===== src/rtl/sm_pkg.sv =====
`default_nettype none
// +--------------------------------------------------------------------------+
// | sm_pkg: shared types and helpers for the sign-magnitude serial encoder.  |
// | Rev 1.0                                                                  |
// +--------------------------------------------------------------------------+
package sm_pkg;

    localparam int SM_W = 8;

    typedef enum logic [1:0] {
        IDLE  = 2'd0,
        SHIFT = 2'd1,
        DONE  = 2'd2
    } sm_state_e;

    // Never returns 0 so a counter declared from it always has at least one bit.
    function automatic int clog2(input int v);
        int r;
        r = 0;
        while ((1 << r) < v) r++;
        return (r < 1) ? 1 : r;
    endfunction

endpackage
`default_nettype wire


===== src/rtl/serial_neg_bit.sv =====
`default_nettype none
// +--------------------------------------------------------------------------+
// | serial_neg_bit: one bit per clock of copy-until-first-one-then-invert.   |
// | Rev 1.0                                                                  |
// +--------------------------------------------------------------------------+
module serial_neg_bit (
    input  logic clk_i,
    input  logic rst_i,
    input  logic clr_i,
    input  logic en_i,
    input  logic sign_i,
    input  logic bit_i,
    output logic out_bit_o
);

    logic seen_q;
    logic seen_d;

    always_comb begin
        out_bit_o = bit_i ^ (sign_i & seen_q);
        seen_d    = seen_q;
        if (clr_i) begin
            seen_d = 1'b0;
        end else if (en_i) begin
            seen_d = seen_q | bit_i;
        end
    end

    always_ff @(posedge clk_i or posedge rst_i) begin
        if (rst_i) begin
            seen_q <= 1'b0;
        end else begin
            seen_q <= seen_d;
        end
    end

endmodule
`default_nettype wire


===== src/rtl/sm_encode_serial.sv =====
`default_nettype none
// +--------------------------------------------------------------------------+
// | sm_encode_serial: bit-serial two's-complement to sign-magnitude encoder. |
// | Define SM_ENCODE_SAT_EN to saturate -2^(W-1) to {1,all ones} with Ovf.   |
// | Rev 1.0                                                                  |
// +--------------------------------------------------------------------------+
module sm_encode_serial
    import sm_pkg::*;
#(
    parameter int W = SM_W
) (
    input  logic         Clock,
    input  logic         Reset,
    input  logic [W-1:0] DataIn,
    input  logic         InValid,
    output logic         InReady,
    output logic [W-1:0] DataOut,
    output logic         OutValid,
    input  logic         OutReady,
    output logic         Ovf
);

    localparam int CW = clog2(W - 1);

    sm_state_e     state_q;
    sm_state_e     state_d;
    logic [W-2:0]  shreg_q;
    logic [W-2:0]  mag_q;
    logic          sign_q;
    logic [CW-1:0] count_q;

    logic          w_accept;
    logic          w_shift;
    logic          w_last;
    logic          w_out_bit;

    assign w_accept = (state_q == IDLE) && InValid;
    assign w_shift  = (state_q == SHIFT);
    assign w_last   = w_shift && (count_q == CW'(W - 2));

    serial_neg_bit u_neg (
        .clk_i     (Clock),
        .rst_i     (Reset),
        .clr_i     (w_accept),
        .en_i      (w_shift),
        .sign_i    (sign_q),
        .bit_i     (shreg_q[count_q]),
        .out_bit_o (w_out_bit)
    );

    always_ff @(posedge Clock or posedge Reset) begin
        if (Reset) begin
            state_q <= IDLE;
        end else begin
            state_q <= state_d;
        end
    end

    always_comb begin
        state_d = state_q;
        case (state_q)
            IDLE:    if (InValid)  state_d = SHIFT;
            SHIFT:   if (w_last)   state_d = DONE;
            DONE:    if (OutReady) state_d = IDLE;
            default:               state_d = IDLE;
        endcase
    end

    // Minimum negative is the only input whose magnitude comes out all zeros
    // with the sign set, so it is recognised from the held result in DONE.
    always_comb begin
        InReady  = (state_q == IDLE);
        OutValid = (state_q == DONE);
        DataOut  = '0;
        Ovf      = 1'b0;
        if (state_q == DONE) begin
`ifdef SM_ENCODE_SAT_EN
            if (sign_q && (mag_q == '0)) begin
                DataOut = '1;
                Ovf     = 1'b1;
            end else begin
                DataOut = {sign_q, mag_q};
            end
`else
            DataOut = {sign_q, mag_q};
`endif
        end
    end

    always_ff @(posedge Clock or posedge Reset) begin
        if (Reset) begin
            shreg_q <= '0;
            mag_q   <= '0;
            sign_q  <= 1'b0;
            count_q <= '0;
        end else if (w_accept) begin
            shreg_q <= DataIn[W-2:0];
            mag_q   <= '0;
            sign_q  <= DataIn[W-1];
            count_q <= '0;
        end else if (w_shift) begin
            mag_q[count_q] <= w_out_bit;
            count_q        <= count_q + 1'b1;
        end
    end

endmodule
`default_nettype wire


===== config.mk =====
export PLATFORM = ihp-sg13g2
export DESIGN_NAME = sm_encode_serial
export DESIGN_NICKNAME = d
export VERILOG_FILES = /design/src/rtl/sm_pkg.sv /design/src/rtl/serial_neg_bit.sv /design/src/rtl/sm_encode_serial.sv
export SDC_FILE = /design/constraint.sdc
export NUM_CORES = 1
export LEC_CHECK = 0
export ABC_AREA = 1
export BUFFER_PORTS_ARGS = -buffer_cell sg13g2_buf_2
export CORE_AREA = 20 20 83 86
export CTS_CLUSTER_DIAMETER = 80
export DETAILED_ROUTE_END_ITERATION = 10
export DIE_AREA = 0 0 103 106
export PLACE_DENSITY = 0.75
export SYNTH_ARGS = -nofsm -noshare
export SYNTH_HDL_FRONTEND = slang
export SYNTH_SLANG_ARGS = --single-unit

===== constraint.sdc =====
create_clock -name Clock -period 1.8 [get_ports Clock]
set_input_delay 0.27 -clock Clock [delete_from_list [all_inputs] [get_ports Clock]]
set_output_delay 0.27 -clock Clock [all_outputs]
set_load 0.005 [all_outputs]

## After elaboration in Yosys (flattened, before gate mapping)

Index checks and enable logic that the tools add are counted.

| storage, ports and cells | value |
|---|---|
| bits in registers | 21 |
| input port bits | 12 |
| output and inout bits | 11 |
| word-level logic and storage cells | 40 |

| operators by class | value |
|---|---|
| add/sub/neg operators | 1 |
| magnitude comparators | 2 |
| eq/ne operators | 6 |
| mux-type cells | 16 |
| bitwise operators | 3 |
| reductions and logical operators | 6 |

Operators with widths:

| operator | number |
|---|---|
| $mux W7 | 2 |
| $mux W8 | 1 |
| $bwmux W7 | 1 |
| $mux W2 | 3 |
| $mux W3 | 2 |
| $pmux W2 S3 | 1 |
| $lt A3 B4 Y1 const B | 1 |
| $mux W1 | 4 |
| $ne A2 B1 Y1 const B | 2 |
| $add A3 B1 Y3 const B | 1 |
| $bmux W1 S3 | 1 |
| $demux W1 S3 | 1 |
| $eq A3 B3 Y1 const B | 1 |
| $ge A3 B1 Y1 const B | 1 |
| $logic_and A1 B1 Y1 | 3 |
| $reduce_and A3 Y1 | 1 |
| $eq A2 B1 Y1 const B | 1 |
| $eq A2 B2 Y1 const B | 1 |
| $logic_not A2 Y1 | 1 |
| $ne A2 B2 Y1 const B | 1 |
| $reduce_bool A2 Y1 | 1 |
| $and A1 B1 Y1 | 1 |
| $or A1 B1 Y1 | 1 |
| $xor A1 B1 Y1 | 1 |

## Longest topological paths before layout

Gate-level depths: netlist (run 1).

| depth | value |
|---|---|
| depth after elaboration | 7 |
| mapped depth | 10 |
| mapped depth without buffers | 10 |

## Cells and area by module

Synthesis (run 1) repeated with hierarchy kept, for this count alone.

| second synthesis, totals | value |
|---|---|
| cell total of the unflattened synthesis | 130 |
| area, all modules | 1954.1 um2 |

By module, submodules not included:

| module | times used | cells each | area an instance (um2) | seq. area each (um2) |
|---|---|---|---|---|
| sm_encode_serial | 1 | 120 | 1832.5 | 979.8 |
| serial_neg_bit | 1 | 10 | 121.6 | 49.0 |

## Worst setup path after synthesis (run 1)

OpenSTA, ideal clock, no wires.

| timing | value |
|---|---|
| path type | flip-flop to flip-flop |
| start point | register count_q[0] |
| end point | register mag_q[1] |
| setup time | 0.118 ns |
| data arrival time | 0.783 ns |
| data required time | 1.682 ns |
| setup slack | 0.899 ns |
| stages on the path, launching flop included | 11 |
| path buffers | 0 |
| clock period less this slack | 0.901 ns |
| path through | dfrbpq_1 nor2_1 nand2_1 nand2_1 nor2_1 nor2b_1 inv_1 nand2b_1 nand2_2 nand3_1 nand2_1 |

| between the ends | value |
|---|---|
| cells in the longest elaborated chain, start to end | 7 |
| elaborated cells between the ends (all ways) | 11 |
| classes of those cells | order compare: 2; mux: 7; bitwise: 1; reduce/logical: 1 |

Ends and longest elaborated chain:

| element | line | RTL |
|---|---|---|
| start, declared | sm_encode_serial.sv:30 | `logic [CW-1:0] count_q;` |
| start signal, assigned | sm_encode_serial.sv:103 | `count_q <= count_q + 1'b1;` |
| $lt A3 B4 Y1 (implied by the code) / $ge A3 B1 Y1 (equally long branches) | sm_encode_serial.sv:102 | `mag_q[count_q] <= w_out_bit;` |
| $logic_and A1 B1 Y1 (implied by the code) | sm_encode_serial.sv:102 |  |
| $mux W1 (implied by the code) | sm_encode_serial.sv:102 |  |
| $demux W1 S3 | sm_encode_serial.sv:102 |  |
| $bwmux W7 (*) | sm_encode_serial.sv:102 |  |
| $mux W7 (*) | sm_encode_serial.sv:101 | `end else if (w_shift) begin` |
| $mux W7 (*) | sm_encode_serial.sv:96 | `end else if (w_accept) begin` |
| end signal, assigned by index | sm_encode_serial.sv:102 |  |
| end, declared | sm_encode_serial.sv:28 | `logic [W-2:0] mag_q;` |

Every way passes the cells marked *; elsewhere a longest branch is shown, timed or not. The select of a mux whose other input is x is not followed.
A chain may end at the register's enable or synchronous reset.

## Worst setup path in the final report (run 1)

| timing | value |
|---|---|
| start point | register state_q[0] |
| end point | output DataOut[4] |

| between the ends | value |
|---|---|
| cells in the longest elaborated chain, start to end | 2 |

Ends and longest elaborated chain:

| element | line | RTL |
|---|---|---|
| start, declared | sm_encode_serial.sv:25 | `sm_state_e state_q;` |
| start signal, assigned | sm_encode_serial.sv:55 | `state_q <= state_d;` |
| $eq A2 B2 Y1 | sm_encode_serial.sv:76 | `if (state_q == DONE) begin` |
| $mux W8 | sm_encode_serial.sv:76 |  |
| end, declared | sm_encode_serial.sv:17 | `output logic [W-1:0] DataOut,` |

Every way passes these cells.

==> results of run 1 <==
## layout by cell type (no fill, tap or decap)
cell type,netlist,routed
dfrbpq_1,21,21
inv_4,1,1
inv_8,1,1
nor2_2,3,3
nor3_1,2,2
nand2_2,2,2
and2_1,1,1
tielo,1,1
nor2b_2,1,1
mux2_1,7,7
nor2_1,11,11
buf_1,2,5
a21oi_1,1,1
nor2b_1,9,9
o21ai_1,7,7
nand2_1,23,23
nand3_1,14,14
buf_2,1,26
a21o_1,1,1
inv_1,15,18
nand2b_1,1,1
nand3b_1,3,3
## Yosys cell counts, drive strengths merged, types with 2 or more instances
master	n
dfrbpq	21
nand3	14
inv	17
o21ai	7
nor2b	10
nor3	2
nand3b	3
nor2	14
nand2	25
buf	3
mux2	7
## metrics by stage
| stage | total power [mW] | hold WS, ns | worst slack, ns | instance area [um2] |
|---|---|---|---|---|
| 3_5_place_dp | 1.54 | 0.289 | 0.749 | 2180 |
| 4_1_cts | 1.70 | 0.218 | 0.626 | 2240 |
| 5_1_grt | 1.80 | 0.203 | 0.532 | 2240 |
| 3_3_place_gp | 1.52 | 0.285 | 0.767 | 2180 |
| 2_1_floorplan | 1.42 | 0.269 | 0.899 | 1980 |
| 6_report | 1.69 | 0.227 | 0.655 | 2240 |
## how the worst min path moves through the flow
stage,slack (ns),cells after the start,startpoint,end
2_1_floorplan,0.27,2,shreg_q[4]$_DFFE_PP0P_,shreg_q[4]$_DFFE_PP0P_
3_3_place_gp,0.28,2,mag_q[0]$_DFFE_PP0P_,mag_q[0]$_DFFE_PP0P_
3_5_place_dp,0.29,2,mag_q[2]$_DFFE_PP0P_,mag_q[2]$_DFFE_PP0P_
4_1_cts,0.22,2,OutReady,state_q[1]$_DFFE_PP0P_
5_1_grt,0.20,2,OutReady,state_q[1]$_DFFE_PP0P_
6_report,0.23,2,OutReady,state_q[1]$_DFFE_PP0P_
## kinds of logic (layout without fill, tap and decap cells)
| family | Yosys count | in the layout | synth area share [%] |
|---|---|---|---|
| buf+inv | 20 | 51 | 6.78 |
| simple gates | 70 | 70 | 30.2 |
| compound gates | 9 | 9 | 4.31 |
| other cells | 1 | 1 | 0.367 |
| flops | 21 | 21 | 52.0 |
| mux | 7 | 7 | 6.42 |
## power breakdown
part	internal (mW)	switching [mW]	total, mW
Sequential	0.911	0.0904	1.00
Clock	0.0604	0.0970	0.157
Combinational	0.241	0.290	0.531
## worst max-delay path, stage by stage, from the launching register on
cell      delay [ns]
dfrbpq_1        0.19
inv_1           0.05
nand2_1         0.09
buf_1           0.16
nor2b_1         0.09
buf_2           0.10
## layout make-up
class                           count  area (um2)
Clock buffer                        5        45.4
Clock inverter                      3        16.3
Fill cell                         196        1530
Inverter                           17         111
Multi-Input combinational cell     86         809
Sequential cell                    21        1030
Tie cell                            1        7.26
Timing Repair Buffer               26         227
## flip-flops by register name (all words and copies together) (netlist names)
name          cells
sign_q            1
shreg_q           7
count_q           3
u_neg.seen_q      1
state_q           2
mag_q             7
## routing by layer
layer	up-vias	wire length [um]	part of all wire, %
Metal5	-	0	0
Metal4	0	60	1.8
Metal3	13	1470	44
Metal2	377	1800	54
Metal1	480	-	-
==> results.md, run 1 <==
* Clk root buf: buf_2
* DR DRC count at 0
* DRT iter0 DRCs at 79
* Remaining Overflow, GRT at 0
* Power density over the cells at 753 mW/mm2
* Hold Vio Cnt, Final at 0
* Vias/cell at 5.47
* Synthesized instance count at 128
* Fmax at 874 MHz
* Crit path max fanout at 8
* Run status: complete, no violations
* CP Launch Point: state_q[0]$_DFFE_PP0P_
* DIE HEIGHT at 106 um
* Post-CTS setup buffer count at 0
* Number of diodes at 0
* Initial DRT Pass Iterations at 4
* Antenna-violating nets left at 0
* CTS tree: done
* Setup TNS at 0 ns
* Finished Core Util at 59.5%
* Peak VDD IR at 8.76 mV
* Non-Filler Instances at 159
* Core Box Area at 0.00377 mm2
* Setup violators final at 0
* I/O pins at 23
* Synthesis-to-layout area growth at 13.4%
* Die ar. at 0.0109 mm2
* Tightest Hold Check Type: in -> reg
* Minimum clock period at 1.14 ns
* Die extent in x at 103 um
* Cts repair resizes at 0
* CTS Buffer Depth at 2
* R2R Setup Slk at 0.72 ns
* Final-stage net count at 170
* PortBufs at 21
* GR Util Metal3 at 7.57%
* Worst-case reg-to-reg path depth at 8
* Crit path DAT at 0.87 ns
* Tot GR Track Use at 4.76%
* Reg2reg start: count_q[1]$_DFFE_PP0P_
* Leakage Power at 108 nW
* Slew @ Worst Pin at 0.220 ns
* Critical R2R Capture: mag_q[6]$_DFFE_PP0P_
* Via count at 870
* Critical path class: reg -> out
* Post-Syn Nets at 140
* Drt wl/cell at 20.9 um
* Worst-Skew Late Latency at 0.19 ns
* Register bit count reported by yosys at 21
* Row count at 16
* CTS Hold Bufs at 0
* Reg clk slew, reported paths at 0.06 ns
* CP endpoint kind: primary output
* Library cells used by synthesis at 22
* CTS sink cnt at 21
* Slew Limit Fails at 0
* Warnings, synthesis at 1
* RSZ-0062 raised after global routing: false
* Yosys top cell area share at 52.0%
* Metal4 Use GR at 0%
* Crit path capture: DataOut[4]
* Placed cell count at 151
* WL final at 3330 um
* Worst clock skew at 0.00699 ns
* Mapped cell area at 0.00198 mm2
* Seq/Total Area, Yosys at 52.0%
* Rel. slew slack at 91.2%
* # H-tree levels at 2
* First-pass GRT wire length at 5590 um
* Hpwl dp at 2720 um
* GP Congestion at 0.500
* GRT busiest layer: Metal2
* Proportion of layout cells with a drive suffix above 1 at 21.4%
* Mapped Avg Cell Area at 15.5 um2
* Pin count of the biggest net entering global routing at 9
* Tap Count at 0
* Dominant cell type by area after synthesis: dfrbpq_1
* Inserted Clock Buffers at 5
* Critical Path Start Type: flip-flop
* Initial core utilization at 52.5%
* WP data required at 1.53 ns
* Ranking of synthesized cells by area: dfrbpq_1, nand2_1, mux2_1, nand3_1, inv_1
* # Max-Cap Violations at 0
* Vias in the first global route at 937
* Period utilization at 63.6%
* Dominant synthesized flop cell: dfrbpq_1
* Metal2 Use GR at 12.1%
* Max-fanout violation count at 0
* Antenna violations before repair at 0
No activity file was read; power rests on OpenSTA's default activity.
==> run 2: changes to the inputs <==
==> constraint.sdc (replaced) <==
create_clock -name Clock -period 1.2 [get_ports Clock]
set_input_delay 0.18 -clock Clock [delete_from_list [all_inputs] [get_ports Clock]]
set_output_delay 0.18 -clock Clock [all_outputs]
set_load 0.005 [all_outputs]
==> results.md, run 2 (same netlist as run 1, synthesis figures left out) <==
* Die ar. at 0.0109 mm2 (unchanged)
* Setup Slack @ Placement at 0.155 ns (-0.593 ns)
* Largest delay share family, worst path: simple AND/OR/NAND/NOR gates
* Top flop regs: mag_q (7), shreg_q (7), count_q (3)
* Worst Path Buf+Inv at 0 (-3)
* Post-CTS setup buffer count at 0 (unchanged)
* I/O pins at 23 (unchanged)
* Period utilization at 88.1%
* Via count at 874 (+0.46%)
* CTS Hold Bufs at 0 (unchanged)
* Power density over the cells at 1130 mW/mm2 (+50%)
* CTS Buffer Depth at 2 (unchanged)
* # H-tree levels at 2 (unchanged)
* First-pass GRT wire length at 5520 um (-1.3%)
* Synthesis-to-layout area growth at 14.0%
* Vias/cell at 5.46 (-0.17%)
* # Max-Cap Violations at 0 (unchanged)
* Vias in the first global route at 891 (-4.9%)
* Row count at 16 (unchanged)
* Number of diodes at 0 (unchanged)
* Worst-Skew Late Latency at 0.20 ns (about the same)
* Non-Filler Instances at 160 (+0.63%)
* Proportion of layout cells with a drive suffix above 1 at 23.1% (+1.7 points)
* Peak VDD IR at 8.59 mV (-1.8%)
* Tot GR Track Use at 4.79% (+0.029 points)
* Cts repair resizes at 0 (unchanged)
* Fill count at 204 (+4.1%)
* CTS tree: done
* GP Congestion at 0.498 (-0.42%)
* CP endpoint kind: flip-flop
* Critical path class: reg -> reg
* Cells along the critical path: nand2_2, nor2_2, nand2_1, o21ai_1, nor3_1, nor2b_2, nand3_1, nand2_1
* Max-fanout violation count at 0 (unchanged)
* Run status: complete, no violations
* RSZ-0062 raised after global routing: false
* DR DRC count at 0 (unchanged)
* Core Box Area at 0.00377 mm2 (unchanged)
* Remaining Overflow, GRT at 0 (unchanged)
* Most common cell after layout, fill and taps aside: buf_2
* Minimum clock period at 1.06 ns
* R2R Setup Slk at 0.14 ns (-0.58 ns)
* CTS sink cnt at 21 (unchanged)
* Antenna violations before repair at 0 (unchanged)
* Critical Path Start Type: flip-flop
* DIE HEIGHT at 106 um (unchanged)
* Leakage Power at 106 nW (-2.3%)
* Slew Limit Fails at 0 (unchanged)
* Antenna-violating nets left at 0 (unchanged)
* Initial DRT Pass Iterations at 4 (unchanged)
* WP data required at 1.28 ns (-0.25 ns)
* Setup TNS at 0 ns (unchanged)
* Worst clock skew at 0.00644 ns (-0.000549 ns)
* Inserted Clock Buffers at 5 (unchanged)
* Placed cell count at 152 (+0.66%)
* PortBufs at 21 (unchanged)
* DRT iter0 DRCs at 102 (+29%)
* Rel. slew slack at 92.5% (+1.3 points)
* Die extent in x at 103 um (unchanged)
* Reg clk slew, reported paths at 0.06 ns (about the same)
* Setup WS post-layout at 0.142 ns (-0.513 ns)
* Drt wl/cell at 21.0 um (+0.15%)
* Tightest Hold Check Type: in -> reg
* Crit path DAT at 1.14 ns (+0.27 ns)
* Most frequent cells in the layout: buf_2, nand2_1, dfrbpq_1
* Hold Vio Cnt, Final at 0 (unchanged)
* WL final at 3360 um (+0.78%)
* Most numerous cell on the critical path: nand2_1
* Tap Count at 0 (unchanged)
* Setup violators final at 0 (unchanged)
* Final-stage net count at 171 (+0.59%)
* Clk root buf: buf_2
* Fmax at 945 MHz
* CP peak stage delay at 0.28 ns (+0.09 ns)
* Crit path max fanout at 8 (unchanged)
* Slowest CP cell: dfrbpq_1
* Finished Core Util at 59.8% (+0.34 points)
* Hpwl dp at 2730 um (+0.49%)
* Slew @ Worst Pin at 0.188 ns (-0.0323 ns)
* Pin count of the biggest net entering global routing at 9 (unchanged)
* Initial core utilization at 52.5% (unchanged)
[run 2: cell types whose count changed in the layout (fill, tap and decap cells not counted)]
cell,change
buf_1,-1
dfrbpq_1,-1
buf_2,+2
dfrbpq_2,+1
[run 2: worst reg2reg max path, delay by kind of cell, from the launching register on]
family | cells | stage delay [ns]
AOI/OAI and AO/OA | 1 | 0.06
DFF | 1 | 0.28
and+or+nand+nor | 7 | 0.61
[run 2: routing by layer]
| layer | wire length, um | global-route usage [%] |
|---|---|---|
| Metal2 | 1770 | 12.5 |
| Metal5 | 0 | 0 |
| Metal3 | 1480 | 7.44 |
| Metal4 | 100 | 0 |
[run 2: final cells by class]
| type | count | area (um2) | share of cell area, % |
|---|---|---|---|
| sequential | 21 | 1030 | 45.7 |
| multi-input combinational | 86 | 809 | 35.9 |
| timing repair buffer | 27 | 238 | 10.5 |
| inverter | 17 | 111 | 4.90 |
| clock buffer | 5 | 45.4 | 2.01 |
| clock inverter | 3 | 16.3 | 0.723 |
| tie | 1 | 7.26 | 0.322 |
[run 2: worst paths after layout]
| path | start | endpoint | cells past startpoint |
|---|---|---|---|
| hold reg to reg | mag_q[4]$_DFFE_PP0P_ | mag_q[4]$_DFFE_PP0P_ | 2 |
| min in group asynchronous | Reset | count_q[0]$_DFFE_PP0P_ | 2 |
| setup / recovery | count_q[1]$_DFFE_PP0P_ | mag_q[3]$_DFFE_PP0P_ | 8 |
| setup reg to reg | count_q[1]$_DFFE_PP0P_ | mag_q[3]$_DFFE_PP0P_ | 8 |
| max in group asynchronous | Reset | mag_q[4]$_DFFE_PP0P_ | 3 |
| hold / removal | OutReady | state_q[1]$_DFFE_PP0P_ | 2 |
[run 2: where the power goes]
group / internal (mW) / switching, mW
Combinational: 0.364 / 0.440
Sequential: 1.37 / 0.136
Clock: 0.0907 / 0.150
Total: 1.82 / 0.727
[run 2: stage by stage]
step	cell area [um2]	total power, mW	hold WS (ns)
3_5_place_dp	2190	2.33	0.289
3_3_place_gp	2190	2.29	0.284
5_1_grt	2260	2.71	0.107
6_report	2260	2.55	0.119
2_1_floorplan	1980	2.12	0.263
4_1_cts	2260	2.56	0.112
==> run 3: changes to the inputs <==
--- a/config.mk
+++ b/config.mk
@@ -11,6 +11,7 @@
 export CTS_CLUSTER_DIAMETER = 80
 export DETAILED_ROUTE_END_ITERATION = 10
 export DIE_AREA = 0 0 103 106
+export HOLD_SLACK_MARGIN = 0.15
 export PLACE_DENSITY = 0.75
 export SYNTH_ARGS = -nofsm -noshare
 export SYNTH_HDL_FRONTEND = slang
==> constraint.sdc (replaced) <==
create_clock -name Clock -period 1.2 [get_ports Clock]
set_input_delay 0.06 -clock Clock [delete_from_list [all_inputs] [get_ports Clock]]
set_output_delay 0.06 -clock Clock [all_outputs]
set_load 0.005 [all_outputs]
==> results.md, run 3 (same netlist as run 1, synthesis figures left out) <==
* Peak VDD IR at 7.96 mV (-7.4%)
* Tightest Hold Check Type: in -> async
* Initial core utilization at 52.5% (unchanged)
* Proportion of layout cells with a drive suffix above 1 at 20.7% (-2.4 points)
* Most common cell after layout, fill and taps aside: buf_2
* Final-stage net count at 180 (+5.3%)
* Vias in the first global route at 938 (+5.3%)
* Drt wl/cell at 20.5 um (-2.2%)
* Run status: complete, no violations
* Reg power frac at 58.6% (-0.4 points)
* Slew Limit Fails at 0 (unchanged)
* Clock share of power at 9.2% (-0.3 points)
* CP endpoint kind: flip-flop
* Net Sw Power at 0.726 mW (-0.11%)
* Crit path DAT at 1.16 ns (+0.02 ns)
* GP Congestion at 0.498 (about the same)
* Initial DRT Pass Iterations at 4 (unchanged)
* Rel. slew slack at 92.1% (-0.42 points)
* Via count at 915 (+4.7%)
* Pin count of the biggest net entering global routing at 9 (unchanged)
* Reg clk slew, reported paths at 0.06 ns (about the same)
* DRT iter0 DRCs at 53 (-48%)
* Top flop regs: mag_q (7), shreg_q (7), count_q (3)
* Max-fanout violation count at 0 (unchanged)
* Clk root buf: buf_2
* Die ar. at 0.0109 mm2 (unchanged)
* CP peak stage delay at 0.29 ns (about the same)
* CTS Buffer Depth at 2 (unchanged)
* I/O pins at 23 (unchanged)
* Worst-Skew Late Latency at 0.19 ns (about the same)
* Worst clock skew at 0.00298 ns (-0.00346 ns)
* Minimum clock period at 1.09 ns (+0.0273 ns)
* Setup TNS at 0 ns (unchanged)
* Metal4 WL at 109 um (+9.0%)
* Worst Path Buf+Inv at 1 (+1)
* Critical Path Start Type: flip-flop
* Leakage Power at 97.9 nW (-7.6%)
* Setup violators final at 0 (unchanged)
* Crit path max fanout at 7 (-1)
* Non-Filler Instances at 169 (+5.6%)
* DR DRC count at 0 (unchanged)
* Antenna-violating nets left at 0 (unchanged)
* Core Box Area at 0.00377 mm2 (unchanged)
* # Max-Cap Violations at 0 (unchanged)
* CTS tree: done
* RSZ-0062 raised after global routing: false
* First-pass GRT wire length at 5770 um (+4.6%)
* # H-tree levels at 2 (unchanged)
* WL final at 3470 um (+3.3%)
* Logic pwr share at 32.3% (+0.8 points)
* WL Metal3 at 1480 um (-0.20%)
* P_int at 1.84 mW (+0.72%)
* Critical path class: reg -> reg
* Antenna violations before repair at 0 (unchanged)
* Slew @ Worst Pin at 0.198 ns (+0.0106 ns)
* Routed length on Metal2 at 1880 um (+6.0%)
* Post-CTS setup buffer count at 0 (unchanged)
* Slowest CP cell: dfrbpq_1
* DIE HEIGHT at 106 um (unchanged)
* Number of diodes at 0 (unchanged)
* Most frequent cells in the layout: buf_2, nand2_1, dfrbpq_1
* CTS sink cnt at 21 (unchanged)
* WP data required at 1.28 ns (about the same)
* Power density over the cells at 1070 mW/mm2 (-5.5%)
* Remaining Overflow, GRT at 0 (unchanged)
* Fmax at 922 MHz (-2.5%)
* Hpwl dp at 2770 um (+1.4%)
* Die extent in x at 103 um (unchanged)
* Row count at 16 (unchanged)
* Synthesis-to-layout area growth at 21.3%
* Tot GR Track Use at 4.85% (+0.058 points)
* Most numerous cell on the critical path: nand2_1
* PortBufs at 21 (unchanged)
* Tap Count at 0 (unchanged)
* Hold Vio Cnt, Final at 0 (unchanged)
* Placed cell count at 152 (unchanged)
* Cts repair resizes at 0 (unchanged)
* Largest delay share family, worst path: simple AND/OR/NAND/NOR gates
* Period utilization at 90.4% (+2.3 points)
* Inserted Clock Buffers at 5 (unchanged)
* Cells along the critical path: nor2_1, nand2_1, nand2_1, nor2_1, nor2b_1, inv_1, nand2b_1, nand2_2, nand3_1, nand2_1
* Sw frac at 28.3% (-0.17 points)
* Vias/cell at 5.41 (-0.88%)
[run 3: area by class of cell]
type / count / area (um2)
Timing Repair Buffer: 36 / 383
Multi-Input combinational cell: 86 / 809
Tie cell: 1 / 7.26
Sequential cell: 21 / 1030
Inverter: 17 / 111
Clock inverter: 3 / 16.3
Fill cell: 205 / 1370
Clock buffer: 5 / 45.4
[run 3: final timing paths]
check | start | cells after the start | endpoint | slack (ns)
min in group Clock | InValid | 4 | u_neg.seen_q$_DFFE_PP0P_ | 0.23
setup reg to reg | count_q[0]$_DFFE_PP0P_ | 10 | mag_q[1]$_DFFE_PP0P_ | 0.11
hold reg to reg | mag_q[4]$_DFFE_PP0P_ | 2 | mag_q[4]$_DFFE_PP0P_ | 0.30
setup / recovery | count_q[0]$_DFFE_PP0P_ | 10 | mag_q[1]$_DFFE_PP0P_ | 0.11
max in group asynchronous | Reset | 3 | shreg_q[5]$_DFFE_PP0P_ | 0.72
hold / removal | Reset | 2 | count_q[2]$_DFFE_PP0P_ | 0.22
[run 3: metrics by stage]
stage	worst slack, ns	power, mW	instance area [um2]	util [%]	hold WS (ns)
finish	0.115	2.56	2400	63.6	0.224
global route	0.000760	2.72	2400	63.6	0.226
CTS	0.116	2.58	2400	63.6	0.219
detailed placement	0.133	2.33	2190	58.1	0.227
global placement	0.181	2.29	2190	58.1	0.205
floorplan	0.299	2.12	1980	-	0.143
[run 3: timing repair]
item,CTS,global route
endpoints found under the setup margin,0,0
endpoints found under the hold margin,9,0
hold buffers,9,0
[run 3: power groups by stage]
| stage | Clock [mW] | Sequential (mW) | Combinational (mW) |
|---|---|---|---|
| after floorplan | 0 | 1.48 | 0.642 |
| after global placement | 0 | 1.51 | 0.774 |
| after detailed placement | 0 | 1.53 | 0.802 |
| after CTS | 0.244 | 1.51 | 0.826 |
| after global routing | 0.270 | 1.53 | 0.923 |
| final | 0.235 | 1.50 | 0.827 |
[run 3: layer usage]
layer   GRT usage (%)  share of wire, %  vias up
Metal5              0                 0        -
Metal4              0               3.1        0
Metal3           6.95                43       16
Metal2           13.4                54      399
Metal1              -                 -      500
